$ cat src/rtl/mainfsm.sv
// Multicycle control FSM for the ARM-subset processor: walks each instruction
// through fetch/decode/execute/memory/writeback and emits Moore-style selects.
module mainfsm (
  input  logic       clk,
  input  logic       reset,
  input  logic [1:0] Op,
  input  logic [5:0] Funct,
  output logic       IRWrite,
  output logic       AdrSrc,
  output logic       ALUSrcA,
  output logic [1:0] ALUSrcB,
  output logic       ALUOp,
  output logic [1:0] ResultSrc,
  output logic       NextPC,
  output logic       RegW,
  output logic       MemW,
  output logic       Branch,
  output logic [3:0] State
);

  localparam int unsigned STATE_W = 4;

  typedef enum logic [STATE_W-1:0] {
    FETCH    = 4'd0,
    DECODE   = 4'd1,
    MEMADR   = 4'd2,
    MEMRD    = 4'd3,
    MEMWB    = 4'd4,
    MEMWR    = 4'd5,
    EXECUTER = 4'd6,
    EXECUTEI = 4'd7,
    ALUWB    = 4'd8,
    BRANCH   = 4'd9,
    UNKNOWN  = 4'd10
  } state_t;

  typedef struct packed {
    logic       irwrite;
    logic       adrsrc;
    logic       alusrca;
    logic [1:0] alusrcb;
    logic       aluop;
    logic [1:0] resultsrc;
    logic       nextpc;
    logic       regw;
    logic       memw;
    logic       branch;
  } ctrl_t;

  state_t state_q;
  ctrl_t  ctrl_q;

  // Only the I bit and the L bit steer the sequence; the rest is for the ALU decoder.
  logic unused_funct;
  assign unused_funct = ^Funct[4:1];

  function automatic state_t next_of(input state_t s, input logic [1:0] op,
                                     input logic ibit, input logic lbit);
    state_t n;
    n = FETCH;
    case (s)
      FETCH:    n = DECODE;
      DECODE: begin
        case (op)
          2'b00:   n = ibit ? EXECUTEI : EXECUTER;
          2'b01:   n = MEMADR;
          2'b10:   n = BRANCH;
          default: n = UNKNOWN;
        endcase
      end
      MEMADR:   n = lbit ? MEMRD : MEMWR;
      MEMRD:    n = MEMWB;
      EXECUTER: n = ALUWB;
      EXECUTEI: n = ALUWB;
      default:  n = FETCH;
    endcase
    return n;
  endfunction

  // Per-state datapath selects; illegal encodings fall through to all-zero.
  function automatic ctrl_t ctrl_of(input state_t s);
    ctrl_t c;
    c = '0;
    case (s)
      FETCH: begin
        c.irwrite   = 1'b1;
        c.nextpc    = 1'b1;
        c.alusrca   = 1'b1;
        c.alusrcb   = 2'b10;
        c.resultsrc = 2'b10;
      end
      DECODE: begin
        c.alusrca   = 1'b1;
        c.alusrcb   = 2'b10;
        c.resultsrc = 2'b10;
      end
      MEMADR: begin
        c.alusrcb   = 2'b01;
      end
      MEMRD: begin
        c.adrsrc    = 1'b1;
      end
      MEMWB: begin
        c.regw      = 1'b1;
        c.resultsrc = 2'b01;
      end
      MEMWR: begin
        c.memw      = 1'b1;
        c.adrsrc    = 1'b1;
      end
      EXECUTER: begin
        c.aluop     = 1'b1;
      end
      EXECUTEI: begin
        c.alusrcb   = 2'b01;
        c.aluop     = 1'b1;
      end
      ALUWB: begin
        c.regw      = 1'b1;
      end
      BRANCH: begin
        c.branch    = 1'b1;
        c.alusrcb   = 2'b01;
        c.resultsrc = 2'b10;
      end
      default: c = '0;
    endcase
    return c;
  endfunction

  // Outputs are registered as the decode of the state being entered, so they
  // always match the current state and never see Op/Funct combinationally.
  always_ff @(posedge clk) begin
    if (reset) begin
      state_q <= FETCH;
      ctrl_q  <= ctrl_of(FETCH);
    end else begin
      state_q <= next_of(state_q, Op, Funct[5], Funct[0]);
      ctrl_q  <= ctrl_of(next_of(state_q, Op, Funct[5], Funct[0]));
    end
  end

  assign IRWrite   = ctrl_q.irwrite;
  assign AdrSrc    = ctrl_q.adrsrc;
  assign ALUSrcA   = ctrl_q.alusrca;
  assign ALUSrcB   = ctrl_q.alusrcb;
  assign ALUOp     = ctrl_q.aluop;
  assign ResultSrc = ctrl_q.resultsrc;
  assign NextPC    = ctrl_q.nextpc;
  assign RegW      = ctrl_q.regw;
  assign MemW      = ctrl_q.memw;
  assign Branch    = ctrl_q.branch;
  assign State     = STATE_W'(state_q);

endmodule

$ cat config.mk
export PLATFORM = ihp-sg13g2
export DESIGN_NAME = mainfsm
export DESIGN_NICKNAME = d
export VERILOG_FILES = /design/src/rtl/mainfsm.sv
export SDC_FILE = /design/constraint.sdc
export NUM_CORES = 1
export LEC_CHECK = 0
export BUFFER_PORTS_ARGS = -buffer_cell sg13g2_buf_2
export CAP_MARGIN = 30
export CELL_PAD_IN_SITES_DETAIL_PLACEMENT = 1
export CELL_PAD_IN_SITES_GLOBAL_PLACEMENT = 2
export CORE_MARGIN = 20
export CORE_UTILIZATION = 27
export DETAILED_ROUTE_END_ITERATION = 10
export GPL_ROUTABILITY_DRIVEN = 1
export PLACE_DENSITY_LB_ADDON = 0.1
export SYNTH_ARGS = -nofsm -noshare
export SYNTH_HDL_FRONTEND = slang
export SYNTH_SLANG_ARGS = --single-unit
$ cat constraint.sdc
create_clock -name clk -period 0.8 [get_ports clk]
set_input_delay 0.12 -clock clk [delete_from_list [all_inputs] [get_ports clk]]
set_output_delay 0.12 -clock clk [all_outputs]
set_load 0.01 [all_outputs]
==> impl_metrics.yaml, run 1 <==
floorplan:
  nWellTaps: 0
  die_w_um: 103
  row_count: 16
  die_h_um: 103
  pin_count: 26
  die_area_um2: 10600
  start_util_pct: 28.3
  core_um2: 3800
setup_path:
  crit_path_cell_trace: "buf_1, nand2b_1, a22oi_1, nor2_1"
  crit_family: "flip-flops"
  r2r-start: "State[0]"
  crit_start: "State[0]"
  crit_path_start_kind: "flip-flop"
  r2r_cells: 4
  end_kind: "flip-flop"
  crit_required_ns: 0.85
  reg2reg_to: "State[2]"
  path_max_fanout: 8
  slowest_delay_ns: 0.21
  crit_arrival_ns: 0.77
  worstSetupPathType: "flip-flop to flip-flop"
  r2r_slack_ns: 0.08
  cp_slowest_cell: "dfrbpq_1"
  timing.critical_path.buf_inv: 1
clocking:
  clock_path_buffers: 2
  numCtsBuffers: 3
  post_cts_resized: 0
  path_clk_slew_ns: 0.07
  insertion_delay_ns: 0.17
  cts_tree: "done"
  htreeDepth: 1
  cts_setup_buffers: 0
  cts_root_buffer: "buf_2"
  cts_hold_buf: 0
  clock-sinks: 14
pwr:
  p_leak_nw: 145
  power.density_nw_per_um2: 978
  peakVddDrop_mv: 7.20
  finalPower_w: 0.00137
global_routing:
  antenna_found_initial: 0
  use_metal4_pct: 0
  grt_max_degree: 9
  track_usage_pct: 2.86
  grt_use_metal2_pct: 8.37
  first_global_vias: 494
  gr-total-overflow: 0
  grt_pass1_wl_um: 3250
  gr-max-usage-layer: "Metal2"
  gr-usage-metal3_pct: 3.73
final_layout:
  final.fill_count: 292
  diodes: 0
  drive_gt1_share_pct: 35.9
  register_area_um2: 689
  multi_input_area_um2: 347
  nets: 104
  syn_to_final_growth_pct: 30.0
sta:
  rsz0062_at_grt: "no"
  fmax_mhz: 1380
  drv_fanout: 0
  holdWs_ns: 0.0743
  max-slew-margin-rel_pct: 94.4
  setup_violations: 0
  skew_ns: 0.00272
  fin_crit_sh_pct: 90.3
  fin_ws_ns: 0.0772
  setup_tns_ns: 0
  finalCriticalPeriod_ns: 0.723
  finalMaxSlewViolations: 0
  final_hold_viol_count: 0
  tightest_slew_ns: 0.140
drt:
  num_vias: 431
  drt-initial-drc-count: 16
  dr.pass1.iters: 2
  postRouteAntennaNets: 0
  vias_per_cell: 4.68
  drc: 0
  wire_per_inst_um: 21.6
  routed_wl_um: 1990
placement:
  hpwl_um: 1660
  numPortBuffers: 21
  routabilityCongestion: 0.460
  dp_slack_ns: 0.0997
flow_run:
  cap_violations: 0
yosys:
  synth_area_leaders: "dfrbpq_1 (64%), o21ai_1 (3.4%), nor2_1 (2.7%)"
  synthCells: 54
  yosysMostFrequentCell: "dfrbpq_1"
  synth_common_cells: "dfrbpq_1 (14), nor2_1 (4), o21ai_1 (4)"
  yosysWarnings: 1
  yosysTopAreaCellShare_pct: 63.6
  syn_avg_cell_area_um2: 20.0
  synth_top_area_cell: "dfrbpq_1"
  synth-seq-cells: 14
  synthFlopType: "dfrbpq_1"
  synth_cell_types: 23
  ys_seq_area_share_pct: 63.6
  syn-cell-area_um2: 1080
hold_path:
  min_path_type: "input port to flip-flop"
  holdPathStages: 2
  hp-start: "Funct[0]"
  holdPathEnd: "MemW"
run_status:
  status: "complete, no violations"
-- through the flow --
| stage | cell area [um2] | utilization (%) | cells |
|---|---|---|---|
| after global routing | 1400 | 36.8 | 92 |
| after global placement | 1370 | 36.0 | 89 |
| final | 1400 | 36.8 | 92 |
| after CTS | 1400 | 36.7 | 92 |
| after floorplan | 1170 | - | 67 |
| after detailed placement | 1370 | 36.0 | 89 |
-- worst max-delay path by stage --
stage,cells past startpoint,to
global route,2,State[2]
CTS,2,State[1]
floorplan,3,ALUSrcB[0]
detailed placement,3,ALUOp
finish,4,State[2]
global placement,4,State[2]
-- placed cells by master, fill, tap and decap left out, types with 3 or more instances in the layout --
master    instances
nor3_1            3
buf_2            26
a21oi_1           3
dfrbpq_1         12
nand2b_1          3
o21ai_1           4
tiehi            14
buf_1             3
nor2_1            4
-- where the power goes --
| group | total, W | internal [W] | switching (W) |
|---|---|---|---|
| combinational | 0.000167 | 0.0000759 | 0.0000907 |
| clock | 0.000206 | 0.0000755 | 0.000130 |
| sequential | 0.000998 | 0.000983 | 0.0000150 |
| total | 0.00137 | 0.00113 | 0.000236 |
-- flip-flops by register name, indices dropped and copies added, names as in the netlist --
| signal | count |
|---|---|
| NextPC | 1 |
| RegW | 1 |
| ALUSrcA | 1 |
| ALUSrcB | 1 |
| State | 4 |
| MemW | 1 |
| Branch | 1 |
| ALUOp | 1 |
| AdrSrc | 1 |
| ResultSrc | 2 |
-- layer usage --
layer | vias to the layer above | wire, um
Metal1 | 256 | -
Metal2 | 175 | 1250
Metal3 | 0 | 739
Metal4 | 0 | 0
Metal5 | - | 0
-- worst reg2reg max path, delay by kind of cell, from the launching register on --
family,cells,stage delay [ns]
flops,1,0.21
simple gates,2,0.18
buf+inv,1,0.15
compound gates,1,0.07
-- final cells by class --
| type | instances | share of cell area [%] |
|---|---|---|
| Timing Repair Buffer | 26 | 16.5 |
| Clock buffer | 3 | 1.94 |
| Inverter | 1 | 0.389 |
| Tie cell | 14 | 7.25 |
| Sequential cell | 14 | 49.2 |
| Multi-Input combinational cell | 34 | 24.7 |
-- kinds of logic (layout without fill, tap and decap cells) --
group	Yosys count	in the layout	synth area share, %
AO/OA/AOI/OAI	9	9	7.91
buffers and inverters	5	30	3.54
flip-flops	14	14	63.6
other	1	14	0.673
AND/OR/NAND/NOR	25	25	24.2
No activity file was read; power rests on OpenSTA's default activity.
==> inputs of run 2 (changes only) <==
BUFFER_PORTS_ARGS = not set   (was -buffer_cell sg13g2_buf_2)
CORE_AREA = 20 20 83 86   (was not set)
CORE_MARGIN = not set   (was 20)
CORE_UTILIZATION = not set   (was 27)
CTS_CLUSTER_SIZE = 8   (was not set)
DIE_AREA = 0 0 103 106   (was not set)
DONT_BUFFER_PORTS = 1   (was not set)
==> run 2 against run 1 <==
  * Critical path depth down 1
  * Die area up 2.6%
  * Routed wire length fell by 4.9%
  * Critical endpoint is now State[0]
  * Utilization decreased by 1.8 points
  * Setup slack lost 0.0087 ns
==> impl_metrics.yaml, run 2 (synthesis results as in run 1) <==
sta:
  drv_fanout: 0
  tightest_slew_ns: 0.126
  fin_crit_sh_pct: 91.4
  final_hold_viol_count: 0
  skew_ns: 0.00453
  setup_tns_ns: 0
  finalCriticalPeriod_ns: 0.732
  rsz0062_at_grt: "no"
  setup_violations: 0
  fmax_mhz: 1370
  max-slew-margin-rel_pct: 95.0
  finalMaxSlewViolations: 0
floorplan:
  core_um2: 3770
  die_h_um: 106
  nWellTaps: 0
  die_w_um: 103
  pin_count: 26
  die_area_um2: 10900
  row_count: 16
  start_util_pct: 28.6
setup_path:
  crit_path_start_kind: "flip-flop"
  path_max_fanout: 8
  crit_family: "buffers and inverters"
  cp_slowest_cell: "dfrbpq_2"
  end_kind: "output port"
  crit_path_cell_trace: "buf_8, buf_2, buf_2"
  r2r_cells: 3
  r2r_slack_ns: 0.10
  timing.critical_path.buf_inv: 3
  worstSetupPathType: "flip-flop to output port"
  timing.critical_path.mode_cell: "buf_2"
  r2r-start: "State[0]"
  reg2reg_to: "ALUSrcB[0]"
  slowest_delay_ns: 0.21
  crit_required_ns: 0.68
  crit_arrival_ns: 0.61
placement:
  numPortBuffers: 0
  routabilityCongestion: 0.501
  hpwl_um: 1500
  dpl_cell_area_um2: 1210
drt:
  routed_wl_um: 1890
  dr.pass1.iters: 2
  postRouteAntennaNets: 0
  vias_per_cell: 4.91
  top_layer: "Metal3"
  drc: 0
  wl_metal3_um: 919
  num_vias: 388
  wire_per_inst_um: 24.0
  drt-initial-drc-count: 13
  routedLengthmetal2_um: 974
  metal4_length_um: 0
global_routing:
  first_global_vias: 463
  grt_pass1_wl_um: 3070
  antenna_found_initial: 0
  track_usage_pct: 2.70
  grt_max_degree: 9
  gr-total-overflow: 0
run_status:
  status: "complete, no violations"
final_layout:
  mostFrequentLayoutCells: "tiehi (14), dfrbpq_1 (12), buf_2 (6), buf_1 (5)"
  finalInstanceArea_um2: 1320
  largest_reg_flops: 4
  mostFrequentLayoutCell: "tiehi"
  diodes: 0
  drive_gt1_share_pct: 17.7
  nets: 91
  syn_to_final_growth_pct: 22.7
pwr:
  p_leak_nw: 153
  power.density_nw_per_um2: 1030
  peakVddDrop_mv: 3.99
clocking:
  clock-sinks: 14
  path_clk_slew_ns: 0.08
  numCtsBuffers: 3
  cts_tree: "done"
  htreeDepth: 1
  insertion_delay_ns: 0.17
  cts_root_buffer: "buf_2"
  clock_path_buffers: 2
  cts_setup_buffers: 0
flow_run:
  cap_violations: 0
hold_path:
  min_path_type: "input port to flip-flop"
  holdPathStages: 1
  hp-start: "Op[1]"
  holdPathEnd: "Branch"
[run 2: where the power goes]
| part | total [W] | internal (W) | switching [W] |
|---|---|---|---|
| clock | 0.000207 | 0.0000755 | 0.000132 |
| combinational | 0.000139 | 0.0000705 | 0.0000688 |
| sequential | 0.00101 | 0.000983 | 0.0000270 |
[run 2: repair_timing]
| action | 4_1_cts | 5_1_grt |
|---|---|---|
| hold endpoints to repair | 3 | 0 |
| gates resized for setup | 2 | 5 |
| endpoints found under the setup margin | 1 | 2 |
| hold buffers | 4 | 0 |
[run 2: per-layer routing]
| metal | track usage [%] | up-vias |
|---|---|---|
| Metal5 | 0 | - |
| Metal4 | 0 | 0 |
| Metal3 | 4.38 | 0 |
| Metal2 | 6.76 | 156 |
| Metal1 | - | 232 |
[run 2: how the worst max path moves through the flow]
| stage | startpoint | to | slack [ns] | cells past startpoint |
|---|---|---|---|---|
| floorplan | State[0] | ALUSrcB[0] | 0.13 | 3 |
| global placement | State[2] | ALUSrcB[0] | 0.10 | 3 |
| detailed placement | State[2] | ALUSrcB[0] | 0.10 | 3 |
| CTS | State[0] | State[0] | 0.004 | 3 |
| global route | State[0] | ALUOp | 0.005 | 3 |
| finish | State[0] | State[0] | 0.07 | 3 |
[run 2: final cells by class]
| cell class | count | area, um2 |
|---|---|---|
| Fill cell | 269 | 2450 |
| Sequential cell | 14 | 689 |
| Multi-Input combinational cell | 34 | 347 |
| Timing Repair Buffer | 13 | 152 |
| Tie cell | 14 | 102 |
| Clock buffer | 3 | 27.2 |
| Inverter | 1 | 5.44 |
[run 2: through the flow]
| stage | instances | total power (W) | util (%) | setup WS, ns | hold WS [ns] |
|---|---|---|---|---|---|
| finish | 79 | 0.00136 | 35.0 | 0.0685 | 0.0316 |
| detailed placement | 72 | 0.00114 | 32.0 | 0.103 | 0.181 |
| global placement | 72 | 0.00114 | 32.0 | 0.102 | 0.181 |
| global route | 79 | 0.00141 | 35.0 | 0.00456 | 0.0183 |
| floorplan | 67 | 0.00111 | - | 0.134 | 0.178 |
| CTS | 79 | 0.00137 | 34.6 | 0.00351 | 0.0232 |
[run 2: worst reg2reg max path, stage delays in order, from the launching register on]
cell	delay (ns)
dfrbpq_2	0.21
nor2b_2	0.15
nand2_2	0.08
nor4_2	0.13
==> inputs of run 3 (changes only) <==
CTS_BUF_LIST = sg13g2_buf_4   (was not set)
clock period = 0.85 ns   (was 0.8 ns; I/O delays follow)
==> run 3 against run 2 <==
  * First-iteration DRC count fell by 7.7%
  * Sequential power fell by 6%
  * Routed wire length fell by 2.7%
  * Setup slack improved by 0.0041 ns
  * Hold slack got worse by 0.019 ns
  * Register-to-register slack improved by 0.05 ns
  * Combinational power fell by 18%
  * Critical path type unchanged
==> impl_metrics.yaml, run 3 (synthesis results as in run 1) <==
setup_path:
  endpoint: "State[0]"
  r2r_cells: 3
  timing.critical_path.mode_cell: "buf_1"
  reg2reg_to: "ALUSrcB[0]"
  slowest_delay_ns: 0.19
  crit_required_ns: 0.72
  r2r_slack_ns: 0.15
  end_kind: "output port"
  crit_arrival_ns: 0.65
  worstSetupPathType: "flip-flop to output port"
  cp_slowest_cell: "dfrbpq_1"
  crit_start: "State[0]"
  r2r-start: "State[2]"
  crit_path_start_kind: "flip-flop"
  crit_path_cell_trace: "buf_4, buf_1, buf_1"
  path_max_fanout: 8
floorplan:
  die_h_um: 106
  row_count: 16
  die_w_um: 103
  nWellTaps: 0
  pin_count: 26
  start_util_pct: 28.6
  die_area_um2: 10900
  core_um2: 3770
global_routing:
  antenna_found_initial: 0
  gr-total-overflow: 0
  grt_max_degree: 9
  grt_pass1_wl_um: 2790
  first_global_vias: 411
  track_usage_pct: 2.50
sta:
  skew_ns: 0.00529
  setup_violations: 0
  final_hold_viol_count: 0
  fin_crit_sh_pct: 91.5
  drv_fanout: 0
  finalCriticalPeriod_ns: 0.777
  tightest_slew_ns: 0.133
  max-slew-margin-rel_pct: 94.7
  rsz0062_at_grt: "no"
  holdWs_ns: 0.0125
  fmax_mhz: 1290
  finalMaxSlewViolations: 0
  setup_tns_ns: 0
drt:
  routedLengthmetal2_um: 900
  top_layer: "Metal3"
  drt-initial-drc-count: 12
  postRouteAntennaNets: 0
  wl_metal3_um: 942
  vias_per_cell: 5.03
  metal4_length_um: 0
  wire_per_inst_um: 24.2
  routed_wl_um: 1840
  dr.pass1.iters: 2
  num_vias: 382
  drc: 0
clocking:
  clock-sinks: 14
  cts_tree: "done"
  numCtsBuffers: 3
  htreeDepth: 1
  insertion_delay_ns: 0.18
  path_clk_slew_ns: 0.05
  cts_root_buffer: "buf_4"
  clock_path_buffers: 2
final_layout:
  syn_to_final_growth_pct: 19.0
  finalInstanceArea_um2: 1280
  final_core_util_pct: 34.0
  mostFrequentLayoutCells: "dfrbpq_1 (14), tiehi (14), buf_1 (6)"
  drive_gt1_share_pct: 13.2
  final.fill_count: 275
  diodes: 0
  fin_cells: 76
  largest_reg_flops: 4
  nets: 88
pwr:
  p_leak_nw: 153
  power.density_nw_per_um2: 1040
  peakVddDrop_mv: 7.62
hold_path:
  min_path_type: "input port to flip-flop"
  hp-start: "Op[0]"
placement:
  numPortBuffers: 0
  routabilityCongestion: 0.505
  dp.cells: 71
  hpwl_um: 1480
  dpl_cell_area_um2: 1200
run_status:
  status: "complete, no violations"
flow_run:
  cap_violations: 0
-- run 3: cell types whose count changed in the layout (fill, tap and decap cells not counted) --
cell / delta
dlygate4sd3_1: -2
dfrbpq_2: -2
buf_2: -5
buf_8: -1
buf_1: +1
dfrbpq_1: +2
buf_4: +4
-- run 3: routing by layer --
metal | vias to the layer above | GRT usage (%)
Metal1 | 225 | -
Metal2 | 157 | 5.98
Metal3 | 0 | 4.28
Metal4 | 0 | 0
Metal5 | - | 0
-- run 3: where the power goes --
| group | switching, W | total, W | internal [W] |
|---|---|---|---|
| Clock | 0.000130 | 0.000260 | 0.000130 |
| Sequential | 0.0000248 | 0.000954 | 0.000930 |
| Combinational | 0.0000612 | 0.000114 | 0.0000531 |
| Total | 0.000216 | 0.00133 | 0.00111 |
-- run 3: final cells by class --
| class | count | area, um2 | share of cell area (%) |
|---|---|---|---|
| tie cells | 14 | 102 | 7.92 |
| clock buffers | 3 | 43.5 | 3.39 |
| repair buffers | 10 | 99.8 | 7.78 |
| multi-input cells | 34 | 347 | 27.0 |
| inverters | 1 | 5.44 | 0.424 |
| flip-flops and latches | 14 | 686 | 53.5 |
-- run 3: how the worst min path moves through the flow --
stage / to / slack [ns] / cells past startpoint
2_1_floorplan: MemW / 0.19 / 1
3_3_place_gp: MemW / 0.19 / 1
3_5_place_dp: RegW / 0.19 / 1
6_report: ALUOp / 0.01 / 1
5_1_grt: ALUOp / 0.007 / 1
4_1_cts: RegW / 0.002 / 1
-- run 3: worst max-delay path: cells and delay by family, from the launching register on --
kind | cells | cell delay, ns
buf+inv | 3 | 0.28
flops | 1 | 0.19
-- run 3: what timing repair did --
item,in CTS,in global routing
gates resized for setup,1,1
setup buffers,0,0
setup endpoints to repair,1,1
hold buffers,1,1
cloned,0,0
hold endpoints to repair,1,1
-- run 3: metrics by stage --
stage,total power (W),worst slack [ns]
final,0.00133,0.0725
after global routing,0.00138,0.00564
after CTS,0.00134,0.0470
after detailed placement,0.00107,0.145
after global placement,0.00108,0.145
after floorplan,0.00104,0.184
